File: config.mk
export PLATFORM = ihp-sg13g2
export DESIGN_NAME = soc_system_pcp_0_cpu_0_oci_dct_ctrl
export DESIGN_NICKNAME = d
export VERILOG_FILES = /design/src/rtl/soc_system_pcp_0_cpu_0_oci_dct_pkg.sv /design/src/rtl/soc_system_pcp_0_cpu_0_oci_dct_timer.sv /design/src/rtl/soc_system_pcp_0_cpu_0_oci_dct_ctrl.sv
export SDC_FILE = /design/constraint.sdc
export NUM_CORES = 1
export LEC_CHECK = 0
export ABC_AREA = 1
export BUFFER_PORTS_ARGS = -buffer_cell sg13g2_buf_2
export CAP_MARGIN = 10
export CORE_ASPECT_RATIO = 2
export CORE_UTILIZATION = 25
export CTS_BUF_LIST = sg13g2_buf_2
export DETAILED_ROUTE_END_ITERATION = 7
export REMOVE_ABC_BUFFERS = 1
export SLEW_MARGIN = 0
export SYNTH_ARGS = -nofsm -noshare
export SYNTH_HDL_FRONTEND = slang
export SYNTH_SLANG_ARGS = --single-unit
File: constraint.sdc
create_clock -name clk -period 1.3 [get_ports clk]
set_input_delay 0.39 -clock clk [delete_from_list [all_inputs] [get_ports clk]]
set_output_delay 0.39 -clock clk [all_outputs]
set_load 0.03 [all_outputs]
File: src/rtl/soc_system_pcp_0_cpu_0_oci_dct_pkg.sv
// Shared constants and state encoding for the OCI compressed-trace buffer sequencer.
package soc_system_pcp_0_cpu_0_oci_dct_pkg;

   localparam int unsigned DCT_SYM_W         = 2;
   localparam int unsigned DCT_SLOTS         = 15;
   localparam int unsigned DCT_WORD_W        = DCT_SYM_W * DCT_SLOTS;
   localparam int unsigned DCT_CNT_W         = 4;
   localparam int unsigned DCT_FLUSH_TIMEOUT = 64;

   typedef enum logic [1:0] {
      ST_FILL  = 2'd0,
      ST_DRAIN = 2'd1,
      ST_ENDED = 2'd2
   } dct_state_e;

endpackage

File: src/rtl/soc_system_pcp_0_cpu_0_oci_dct_timer.sv
// Idle counter: counts enabled cycles and saturates at TIMEOUT-1, where expire_o holds
// until the owner clears it, so a flush blocked by backpressure is not lost.
module soc_system_pcp_0_cpu_0_oci_dct_timer #(
   parameter int unsigned TIMEOUT = 64
) (
   input  logic clk_i,
   input  logic reset_i,
   input  logic clr_i,
   input  logic en_i,
   output logic expire_o
);

   localparam int unsigned W = (TIMEOUT > 1) ? $clog2(TIMEOUT) : 1;
   localparam logic [W-1:0] LAST = W'(TIMEOUT - 1);

   logic [W-1:0] cnt_q;
   logic [W-1:0] cnt_d;

   // Next count: clear wins, otherwise count up to the saturation point
   always_comb begin
      cnt_d = cnt_q;
      if (clr_i) begin
         cnt_d = '0;
      end else if (en_i && (cnt_q != LAST)) begin
         cnt_d = cnt_q + W'(1);
      end else begin
         cnt_d = cnt_q;
      end
   end

   // Counter register
   always_ff @(posedge clk_i) begin
      if (reset_i) begin
         cnt_q <= '0;
      end else begin
         cnt_q <= cnt_d;
      end
   end

   assign expire_o = (cnt_q == LAST);

endmodule

File: src/rtl/soc_system_pcp_0_cpu_0_oci_dct_ctrl.sv
// DCT buffer sequencer: packs 2-bit trace symbols into 15-slot words, hands them to the
// trace FIFO over valid/ready, flushes partial words on idle timeout and on end-of-test drain.
module soc_system_pcp_0_cpu_0_oci_dct_ctrl
   import soc_system_pcp_0_cpu_0_oci_dct_pkg::*;
#(
   parameter int unsigned SYM_W         = DCT_SYM_W,
   parameter int unsigned SLOTS         = DCT_SLOTS,
   parameter int unsigned FLUSH_TIMEOUT = DCT_FLUSH_TIMEOUT
) (
   input  logic                     clk,
   input  logic                     reset,
   input  logic                     sym_valid,
   input  logic [SYM_W-1:0]         sym,
   output logic                     sym_ready,
   output logic                     word_valid,
   output logic [SYM_W*SLOTS-1:0]   word_data,
   output logic [DCT_CNT_W-1:0]     word_count,
   input  logic                     word_ready,
   input  logic                     test_ending,
   output logic [SYM_W*SLOTS-1:0]   dct_buffer,
   output logic [DCT_CNT_W-1:0]     dct_count,
   output logic                     test_has_ended
);

   localparam int unsigned WORD_W = SYM_W * SLOTS;
   localparam int unsigned CNT_W  = DCT_CNT_W;
   localparam logic [CNT_W-1:0] FULL = CNT_W'(SLOTS);

   dct_state_e         state_q, state_d;
   logic [WORD_W-1:0]  buf_q, buf_d;
   logic [CNT_W-1:0]   cnt_q, cnt_d;
   logic               wvalid_q, wvalid_d;
   logic [WORD_W-1:0]  wdata_q, wdata_d;
   logic [CNT_W-1:0]   wcount_q, wcount_d;
   logic               ended_q, ended_d;

   logic out_free;
   logic accept;
   logic xfer;
   logic buf_busy;
   logic tmr_expire;

   assign out_free  = !wvalid_q || word_ready;
   assign buf_busy  = (cnt_q != {CNT_W{1'b0}});
   assign sym_ready = (state_q == ST_FILL) && ((cnt_q < FULL) || out_free);
   assign accept    = sym_valid && sym_ready;

   // An accepted symbol always resets idleness, so the timeout cannot fire on that edge
   assign xfer = out_free && buf_busy &&
                 ((cnt_q == FULL) || (state_q == ST_DRAIN) || (tmr_expire && !accept));

   soc_system_pcp_0_cpu_0_oci_dct_timer #(
      .TIMEOUT (FLUSH_TIMEOUT)
   ) u_timer (
      .clk_i    (clk),
      .reset_i  (reset),
      .clr_i    (accept || xfer),
      .en_i     (buf_busy && !accept),
      .expire_o (tmr_expire)
   );

   // Packing buffer and output word next-state
   always_comb begin
      buf_d    = buf_q;
      cnt_d    = cnt_q;
      wvalid_d = wvalid_q;
      wdata_d  = wdata_q;
      wcount_d = wcount_q;
      if (xfer) begin
         wvalid_d = 1'b1;
         wdata_d  = buf_q;
         wcount_d = cnt_q;
         buf_d    = '0;
         cnt_d    = '0;
         if (accept) begin
            buf_d[SYM_W-1:0] = sym;
            cnt_d            = CNT_W'(1);
         end else begin
            cnt_d = '0;
         end
      end else begin
         if (word_ready) begin
            wvalid_d = 1'b0;
         end else begin
            wvalid_d = wvalid_q;
         end
         if (accept) begin
            for (int k = 0; k < SLOTS; k++) begin
               if (cnt_q == CNT_W'(k)) begin
                  buf_d[k*SYM_W +: SYM_W] = sym;
               end else begin
                  buf_d[k*SYM_W +: SYM_W] = buf_q[k*SYM_W +: SYM_W];
               end
            end
            cnt_d = cnt_q + CNT_W'(1);
         end else begin
            cnt_d = cnt_q;
         end
      end
   end

   // Sequencer state: DRAIN completes once both the buffer and the output register are empty
   always_comb begin
      state_d = state_q;
      ended_d = ended_q;
      case (state_q)
         ST_FILL: begin
            if (test_ending) begin
               state_d = ST_DRAIN;
            end else begin
               state_d = ST_FILL;
            end
         end
         ST_DRAIN: begin
            if (!buf_busy && !wvalid_q) begin
               state_d = ST_ENDED;
               ended_d = 1'b1;
            end else begin
               state_d = ST_DRAIN;
            end
         end
         ST_ENDED: begin
            state_d = ST_ENDED;
            ended_d = 1'b1;
         end
         default: begin
            state_d = ST_FILL;
            ended_d = 1'b0;
         end
      endcase
   end

   // All state and registered outputs
   always_ff @(posedge clk) begin
      if (reset) begin
         state_q  <= ST_FILL;
         buf_q    <= '0;
         cnt_q    <= '0;
         wvalid_q <= 1'b0;
         wdata_q  <= '0;
         wcount_q <= '0;
         ended_q  <= 1'b0;
      end else begin
         state_q  <= state_d;
         buf_q    <= buf_d;
         cnt_q    <= cnt_d;
         wvalid_q <= wvalid_d;
         wdata_q  <= wdata_d;
         wcount_q <= wcount_d;
         ended_q  <= ended_d;
      end
   end

   assign word_valid     = wvalid_q;
   assign word_data      = wdata_q;
   assign word_count     = wcount_q;
   assign dct_buffer     = buf_q;
   assign dct_count      = cnt_q;
   assign test_has_ended = ended_q;

endmodule

==> flow_metrics.py, run 1 <==
metrics = {
    "yosys": {
        "ys_dominant_reg_cell": "dfrbpq_1",
        "yosysWarnings": 1,
        "synthesis.area_um2": 6500,
        "synthXorXnorAreaFrac": 0.00223,
        "synthCells": 394,
        "synth_comb_area_leader": "simple AND/OR/NAND/NOR gates",
        "synth-compound-area-share": 0.0536,
        "synthMuxAreaShare": 0,
        "synth_cell_types": 22,
        "ys_ff_latch": 78,
        "avgSynthCellArea_um2": 16.5,
        "synth_simple_gate_area_frac": 0.295,
        "yosysSeqAreaShare": 0.587,
    },
    "route": {
        "wirelength_um": 14500,
        "drc": 0,
        "detail_route.first_pass.iterations": 4,
        "vias": 3056,
        "first_iter_violations": 142,
        "antenna_left": 0,
        "viasPerCell": 4.84,
        "avgRoutedWirePerCell_um": 23.0,
    },
    "power_and_ir_drop": {
        "p_leak_nw": 1030,
        "peakVddDrop_mv": 5.07,
        "pwr-share-clk": 0.150,
        "total_power_mw": 5.10,
        "seq_power_share": 0.674,
        "power_density_nw_per_um2": 530,
        "internal_power_mw": 4.05,
        "pwr-share-comb": 0.176,
        "switching_share": 0.206,
        "switchingPower_mw": 1.05,
    },
    "worst_hold_path": {
        "hp-class": "input port to flip-flop",
        "hold_path_end": "dct_buffer[14]",
        "whs_path_depth": 3,
        "hold_start": "sym[0]",
    },
    "timing": {
        "setup_slack_ns": -0.0626,
        "skew_ns": 0.0156,
        "hold_violations": 0,
        "post-route-period-util": 1.05,
        "slew_violations": 0,
        "fmax_ghz": 0.734,
        "min_period_ns": 1.36,
        "tightest_slew_ns": 0.296,
        "slew_headroom": 0.882,
        "rsz0062_at_grt": "yes",
        "drv_fanout": 1,
        "setup_viol": 40,
        "setup_tns_ns": -0.757,
    },
    "die": {
        "die_w_um": 149,
        "tap-cell-count": 0,
        "initial_core_util": 0.256,
        "num_rows": 59,
        "core_area_um2": 25400,
        "die-area_um2": 39200,
        "num_io_pins": 78,
        "die_h_um": 263,
    },
    "setup_path": {
        "cp-end-kind": "output pin",
        "r2r-start": "dct_count[3]",
        "startpoint_type": "flip-flop",
        "worstRegToRegCells": 13,
        "worstReg2RegEnd": "dct_buffer[8]",
        "arrival_ns": 0.97,
        "ff2ff_setup_slack_ns": -0.04,
        "worstPathRequired_ns": 0.91,
        "cp_max_fo": 2,
        "crit_type": "flip-flop to output pin",
    },
    "finish": {
        "nNetsFinal": 639,
        "antenna_cells": 0,
        "layout_commonest_cell": "buf_2",
        "syn2layout_area_growth_pct": 48.1,
        "layout_common_cells": "buf_2 (101), tiehi (78), nor2_2 (75)",
        "fillCellCount": 1684,
        "drive_gt1_frac": 0.459,
        "finish.instance_area_um2": 9630,
        "regArea_um2": 3830,
        "post-route-util": 0.380,
        "multiInputGateArea_um2": 2900,
    },
    "flow_run": {
        "drv_cap": 0,
    },
    "global_routing": {
        "grt_max_degree": 17,
        "first_global_vias": 3039,
        "grt-ovfl-total": 0,
        "grt_pass1_wl_um": 20400,
        "grt_use_total": 0.0483,
        "antenna_found_initial": 0,
    },
    "clocking": {
        "cts_buffers": 17,
        "clock_sinks": 78,
        "clock_tree.buffer_depth": 2,
        "cts_tree": "done",
        "cts_root_buffer": "buf_2",
        "h-tree-depth": 4,
        "path_clk_slew_ns": 0.07,
        "clock_latency_ns": 0.34,
    },
    "place": {
        "postPlaceCellArea_um2": 8040,
        "dp_hpwl_um": 10800,
        "gp_congestion": 0.474,
        "io_buffers": 77,
    },
    "outcome": {
        "violations": "max-fanout violations, negative setup slack",
        "status": "finished, violations left",
    },
}
synthesized netlist by cell type, types with 6 or more instances:
cell / n / area (um^2)
a21oi_1: 36 / 327
buf_1: 6 / 43.5
buf_8: 8 / 189
dfrbpq_1: 78 / 3820
inv_1: 15 / 81.6
nand2_1: 36 / 261
nand3_1: 7 / 63.5
nor2_1: 137 / 994
nor2b_1: 7 / 63.5
nor3_1: 39 / 354
worst max path at each step:
stage | from | endpoint | slack, ns
after floorplan | word_ready | dct_count[1] | -0.51
after global placement | word_ready | dct_buffer[1] | -0.09
after detailed placement | word_ready | dct_buffer[1] | -0.12
after CTS | dct_count[3] | sym_ready | -0.09
after global routing | dct_count[3] | sym_ready | -0.18
final | dct_count[1] | sym_ready | -0.06
cells by family after synthesis:
| logic type | count (synthesis) |
|---|---|
| buffers and inverters | 35 |
| xor gates and xnor gates | 1 |
| and+or+nand+nor | 241 |
| AOI/OAI and AO/OA | 38 |
| DFF | 78 |
| other | 1 |
per-layer routing:
layer | global-route usage | up-vias | share of wire | wire length [um]
Metal5 | 0 | - | 0.00014 | 2
Metal3 | 0.0748 | 32 | 0.40 | 5870
Metal2 | 0.123 | 1292 | 0.58 | 8390
Metal4 | 0 | 2 | 0.017 | 249
Metal1 | - | 1730 | - | -
critical path, stage by stage (launching register included):
cell and delay, ns:
dfrbpq_2 0.21, nand2_2 0.06, nor2_2 0.08, nand2_2 0.06, buf_1 0.07, and2_1 0.07, buf_4 0.09
through the flow:
| step | worst slack (ns) | cells | hold WS, ns |
|---|---|---|---|
| 2_1_floorplan | -0.510 | 453 | 0.266 |
| 3_3_place_gp | -0.0938 | 583 | 0.278 |
| 3_5_place_dp | -0.124 | 583 | 0.279 |
| 4_1_cts | -0.0917 | 608 | 0.230 |
| 5_1_grt | -0.179 | 632 | 0.193 |
| 6_report | -0.0626 | 632 | 0.253 |
repair_timing:
action / in CTS / in global routing
cloned: 0 / 0
endpoints found under the setup margin: 9 / 77
setup buffers: 6 / 26
hold buffers: 0 / 0
gates resized for setup: 17 / 182
endpoints found under the hold margin: 0 / 0
pin swaps: 4 / 40
cell type report:
type	instances	area share
clock inverter	2	0.00113
tie	78	0.0588
multi-input combinational	280	0.301
clock buffer	17	0.0160
timing repair buffer	160	0.211
sequential	78	0.398
inverter	17	0.0138
power by group through the flow:
stage	Clock [mW]	Combinational [mW]	Sequential, mW
finish	0.765	0.896	3.44
global route	0.897	0.973	3.44
CTS	0.796	0.667	3.43
detailed placement	0	0.643	3.50
global placement	0	0.642	3.49
floorplan	0	0.246	3.60
state kept, by name (all words and copies together), names as in the netlist:
| signal | cells |
|---|---|
| dct_buffer | 30 |
| u_timer.cnt_q | 6 |
| word_valid | 1 |
| dct_count | 4 |
| word_count | 4 |
| word_data | 30 |
| state_q | 2 |
| test_has_ended | 1 |
(Power assumes the default switching activity.)
==> inputs of run 2 (changes only) <==
PLACE_DENSITY = 0.45   (was default)
clock period = 1.37 ns   (was 1.3 ns; I/O delays follow)
==> flow_metrics.py, run 2 (synthesis gave the netlist of run 1 again) <==
metrics = {
    "clocking": {
        "h-tree-depth": 4,
        "clock_tree.buffer_depth": 2,
        "cts_tree": "done",
        "clock_latency_ns": 0.35,
        "cts-hold-fix-buffers": 0,
        "path_clk_slew_ns": 0.07,
        "cts_buffers": 17,
        "cts_root_buffer": "buf_2",
        "clock_sinks": 78,
    },
    "finish": {
        "drive_gt1_frac": 0.245,
        "layout_common_cells": "nor2_1 (135), buf_2 (104), tiehi (78)",
        "layout_commonest_cell": "nor2_1",
        "antenna_cells": 0,
        "nNetsFinal": 620,
        "syn2layout_area_growth_pct": 29.3,
        "finish.instance_area_um2": 8410,
    },
    "route": {
        "drc": 0,
        "viasPerCell": 4.91,
        "antenna_left": 0,
        "avgRoutedWirePerCell_um": 23.3,
        "detail_route.first_pass.iterations": 4,
        "first_iter_violations": 125,
        "vias": 3011,
        "wirelength_um": 14300,
    },
    "setup_path": {
        "cp-startpoint": "dct_count[3]",
        "slowest_stage": "dfrbpq_2",
        "cp_max_fo": 2,
        "crit_type": "flip-flop to output pin",
        "r2r-start": "dct_count[3]",
        "cpMostUsedCell": "nand2_2",
        "worstPathCellList": "nand2_2, nor2_2, nand2_2, and2_1, buf_8",
        "worstPathRequired_ns": 0.96,
        "worstReg2RegEnd": "dct_buffer[20]",
        "cp-endpoint": "sym_ready",
        "slowest_delay_ns": 0.22,
        "startpoint_type": "flip-flop",
        "critPathTopFamily": "simple AND/OR/NAND/NOR gates",
        "worstPathBufferInverterCount": 1,
        "worstRegToRegCells": 12,
        "ff2ff_setup_slack_ns": 0.06,
        "worstSetupPathDepth": 5,
        "arrival_ns": 0.94,
        "cp-end-kind": "output pin",
    },
    "die": {
        "initial_core_util": 0.256,
        "core_area_um2": 25400,
        "num_rows": 59,
        "num_io_pins": 78,
        "die_h_um": 263,
        "tap-cell-count": 0,
        "die-area_um2": 39200,
        "die_w_um": 149,
    },
    "global_routing": {
        "grt-ovfl-total": 0,
        "grt_pass1_wl_um": 21500,
        "antenna_found_initial": 0,
        "grt_use_total": 0.0508,
        "grt_max_degree": 17,
        "first_global_vias": 3105,
    },
    "timing": {
        "setup_viol": 0,
        "holdWs_ns": 0.264,
        "slew_violations": 0,
        "slew_headroom": 0.914,
        "post-route-period-util": 0.984,
        "rsz0062_at_grt": "yes",
        "drv_fanout": 1,
        "fmax_ghz": 0.742,
        "min_period_ns": 1.35,
        "tightest_slew_ns": 0.216,
        "hold_violations": 0,
        "skew_ns": 0.0152,
    },
    "worst_hold_path": {
        "hp-class": "input port to flip-flop",
        "whs_path_depth": 3,
    },
    "power_and_ir_drop": {
        "p_leak_nw": 1080,
        "power_density_nw_per_um2": 552,
        "peakVddDrop_mv": 4.14,
    },
    "place": {
        "gp_congestion": 0.472,
        "postPlaceCellArea_um2": 7930,
        "dp_hpwl_um": 11400,
        "io_buffers": 77,
    },
    "outcome": {
        "violations": "max-fanout violations",
        "status": "finished, violations left",
    },
    "flow_run": {
        "drv_cap": 0,
    },
}
[run 2: cell types whose count changed in the layout (fill, tap and decap cells not counted), sizes merged]
cell and delta:
buf -19
[run 2: layer usage]
layer	part of all wire	GRT usage	vias to the layer above	wire length [um]
Metal5	0	0	-	0
Metal3	0.40	0.0738	33	5650
Metal2	0.59	0.135	1296	8440
Metal4	0.012	0	0	175
Metal1	-	-	1682	-
[run 2: worst min path at each step]
stage                                 from               end  slack, ns
after global routing           test_ending        state_q[0]       0.21
after floorplan           u_timer.cnt_q[5]  u_timer.cnt_q[5]       0.27
after CTS                           sym[0]    dct_buffer[14]       0.24
after global placement      test_has_ended    test_has_ended       0.28
after detailed placement  u_timer.cnt_q[5]  u_timer.cnt_q[5]       0.29
final                               sym[0]    dct_buffer[14]       0.26
[run 2: power breakdown]
part           total [mW]  switching [mW]  internal [mW]
clock               0.746           0.499          0.246
sequential           3.26          0.0419           3.22
combinational       0.636           0.388          0.248
total                4.64           0.929           3.71
[run 2: per-stage QoR]
stage | util | worst slack (ns) | TNS (ns) | cells | power (mW)
after floorplan | - | -0.461 | -24.20 | 453 | 3.65
after global placement | 0.312 | -0.0721 | -1.12 | 571 | 3.90
after detailed placement | 0.312 | -0.144 | -3.93 | 571 | 3.90
after CTS | 0.323 | -0.00897 | -0.00897 | 597 | 4.65
after global routing | 0.332 | -0.0923 | -0.490 | 613 | 4.84
final | 0.332 | 0.0220 | 0 | 613 | 4.64
[run 2: tightest hold or removal path, stage by stage]
cell and delay, ns:
buf_2 0.07, nand2_1 0.04, a21oi_1 0.05
[run 2: cell type report]
cell class	instances	area [um^2]
Fill cell	1723	17000
Sequential cell	78	3830
Multi-Input combinational cell	280	2310
Timing Repair Buffer	141	1430
Tie cell	78	566
Clock buffer	17	154
Inverter	17	107
Clock inverter	2	10.9
[run 2: what timing repair did]
item | in CTS | in global routing
setup endpoints to repair | 6 | 69
resized for setup | 13 | 21
gates cloned | 0 | 0
setup buffers | 8 | 16
pin swaps | 3 | 6
==> inputs of run 3 (changes only) <==
BUFFER_PORTS_ARGS = default   (was -buffer_cell sg13g2_buf_2)
DONT_BUFFER_PORTS = 1   (was default)
PLACE_DENSITY = 0.41   (was 0.45)
==> flow_metrics.py, run 3 (synthesis gave the netlist of run 1 again) <==
metrics = {
    "outcome": {
        "status": "finished, violations left",
        "violations": "max-fanout violations, negative setup slack",
    },
    "clocking": {
        "cts_root_buffer": "buf_2",
        "cts-hold-fix-buffers": 0,
        "cts_tree": "done",
        "cts_buffers": 17,
        "path_clk_slew_ns": 0.09,
        "h-tree-depth": 4,
        "clock_sinks": 78,
        "clock_tree.buffer_depth": 2,
        "clock_latency_ns": 0.36,
    },
    "power_and_ir_drop": {
        "p_leak_nw": 1120,
        "switching_share": 0.200,
        "switchingPower_mw": 0.912,
        "internal_power_mw": 3.64,
        "total_power_mw": 4.56,
        "peakVddDrop_mv": 10.7,
        "pwr-share-clk": 0.168,
        "power_density_nw_per_um2": 591,
        "pwr-share-comb": 0.093,
        "seq_power_share": 0.738,
    },
    "setup_path": {
        "slowest_delay_ns": 0.22,
        "slowest_stage": "dfrbpq_2",
        "cpMostUsedCell": "nand2_2",
        "critPathTopFamily": "simple AND/OR/NAND/NOR gates",
        "cp-end-kind": "output pin",
        "worstPathRequired_ns": 0.96,
        "worstPathBufferInverterCount": 1,
        "arrival_ns": 0.97,
        "worstPathCellList": "nand2_2, nor2_2, nand2_2, buf_1, and2_2",
        "cp_max_fo": 3,
        "crit_type": "flip-flop to output pin",
        "startpoint_type": "flip-flop",
    },
    "route": {
        "vias": 2651,
        "viasPerCell": 4.99,
        "wl_metal3_um": 5480,
        "wirelength_um": 13500,
        "avgRoutedWirePerCell_um": 25.5,
        "first_iter_violations": 73,
        "wirelength_metal2_um": 7990,
        "antenna_left": 0,
        "detail_route.first_pass.iterations": 4,
        "drc": 0,
        "wl_metal4_um": 57,
    },
    "worst_hold_path": {
        "hp-class": "input port to flip-flop",
    },
    "timing": {
        "tightest_slew_ns": 0.221,
        "holdWs_ns": 0.115,
        "slew_headroom": 0.912,
        "hold_violations": 0,
        "min_period_ns": 1.38,
        "rsz0062_at_grt": "yes",
        "post-route-period-util": 1.01,
        "slew_violations": 0,
        "skew_ns": 0.0264,
        "drv_fanout": 1,
        "fmax_ghz": 0.725,
        "setup_viol": 1,
        "setup_slack_ns": -0.00945,
    },
    "die": {
        "tap-cell-count": 0,
        "core_area_um2": 25400,
        "die_w_um": 149,
        "initial_core_util": 0.256,
        "die_h_um": 263,
        "num_io_pins": 78,
        "num_rows": 59,
        "die-area_um2": 39200,
    },
    "place": {
        "pre_cts_ws_ns": -0.0983,
        "gp_congestion": 0.479,
        "io_buffers": 0,
        "postPlaceCellArea_um2": 7300,
        "dp_hpwl_um": 10600,
    },
    "global_routing": {
        "grt_use_total": 0.0492,
        "grt-ovfl-total": 0,
        "first_global_vias": 2704,
        "antenna_found_initial": 0,
        "grt_pass1_wl_um": 20600,
        "grt_max_degree": 38,
    },
    "finish": {
        "layout_commonest_cell": "nor2_1",
        "drive_gt1_frac": 0.158,
        "antenna_cells": 0,
        "fillCellCount": 1760,
        "post-route-util": 0.304,
        "layout_common_cells": "nor2_1 (136), tiehi (78), dfrbpq_1 (72)",
        "syn2layout_area_growth_pct": 18.5,
        "finish.instance_area_um2": 7710,
        "nNetsFinal": 538,
    },
    "flow_run": {
        "drv_cap": 0,
    },
}
## run 3: changes by cell type in the layout (fill, tap and decap cells not counted), moves of 2 or more
cell     previous run  this run
buf_2             104        33
nand2_1            31        26
buf_8               9         7
nand2_2             9        14
buf_1              35        27
buf_4               9         7
## run 3: repair_timing
action,in CTS,in global routing
pin swaps,2,6
endpoints found under the setup margin,12,68
resized for setup,6,30
setup buffers,4,9
## run 3: area by class of cell
cell class / count / area, um^2 / area share
Tie cell: 78 / 566 / 0.0734
Multi-Input combinational cell: 280 / 2340 / 0.303
Clock buffer: 17 / 154 / 0.0200
Clock inverter: 2 / 10.9 / 0.00141
Inverter: 17 / 107 / 0.0139
Sequential cell: 78 / 3830 / 0.497
Timing Repair Buffer: 59 / 699 / 0.0906
## run 3: layer usage
layer   global-route usage  vias up  share of wire
Metal1                   -     1520              -
Metal2               0.129     1111           0.59
Metal3              0.0728       20           0.41
Metal4            0.000227        0         0.0042
Metal5                   0        -              0
## run 3: power groups by stage
stage / combinational [mW] / clock [mW] / sequential [mW]
after detailed placement: 0.395 / 0 / 3.43
after global placement: 0.390 / 0 / 3.43
after global routing: 0.484 / 0.917 / 3.37
after CTS: 0.404 / 0.826 / 3.36
after floorplan: 0.234 / 0 / 3.41
final: 0.426 / 0.768 / 3.36
## run 3: path summary, 6_finish.rpt
| path | startpoint | slack [ns] | cells past startpoint | to |
|---|---|---|---|---|
| setup / recovery | dct_count[1] | -0.009 | 5 | sym_ready |
| setup reg to reg | dct_count[2] | 0.13 | 11 | word_data[26] |
| hold / removal | reset | 0.12 | 1 | word_valid |
| hold reg to reg | u_timer.cnt_q[5] | 0.31 | 2 | u_timer.cnt_q[5] |
## run 3: metrics by stage
step | instances | setup TNS, ns
2_1_floorplan | 453 | -24.20
3_3_place_gp | 498 | -0.0441
3_5_place_dp | 499 | -0.853
4_1_cts | 522 | -0.0520
5_1_grt | 531 | -0.183
6_report | 531 | -0.00945
## run 3: worst reg2reg max path, stage by stage, from the launching register on
cell and delay, ns:
dfrbpq_2 0.22, buf_1 0.10, inv_1 0.06, nand3_1 0.14
inv_2 0.06, nor2_1 0.05, nand2_2 0.05, buf_8 0.09
buf_4 0.11, buf_2 0.10, nor2_1 0.04, nor3_1 0.10
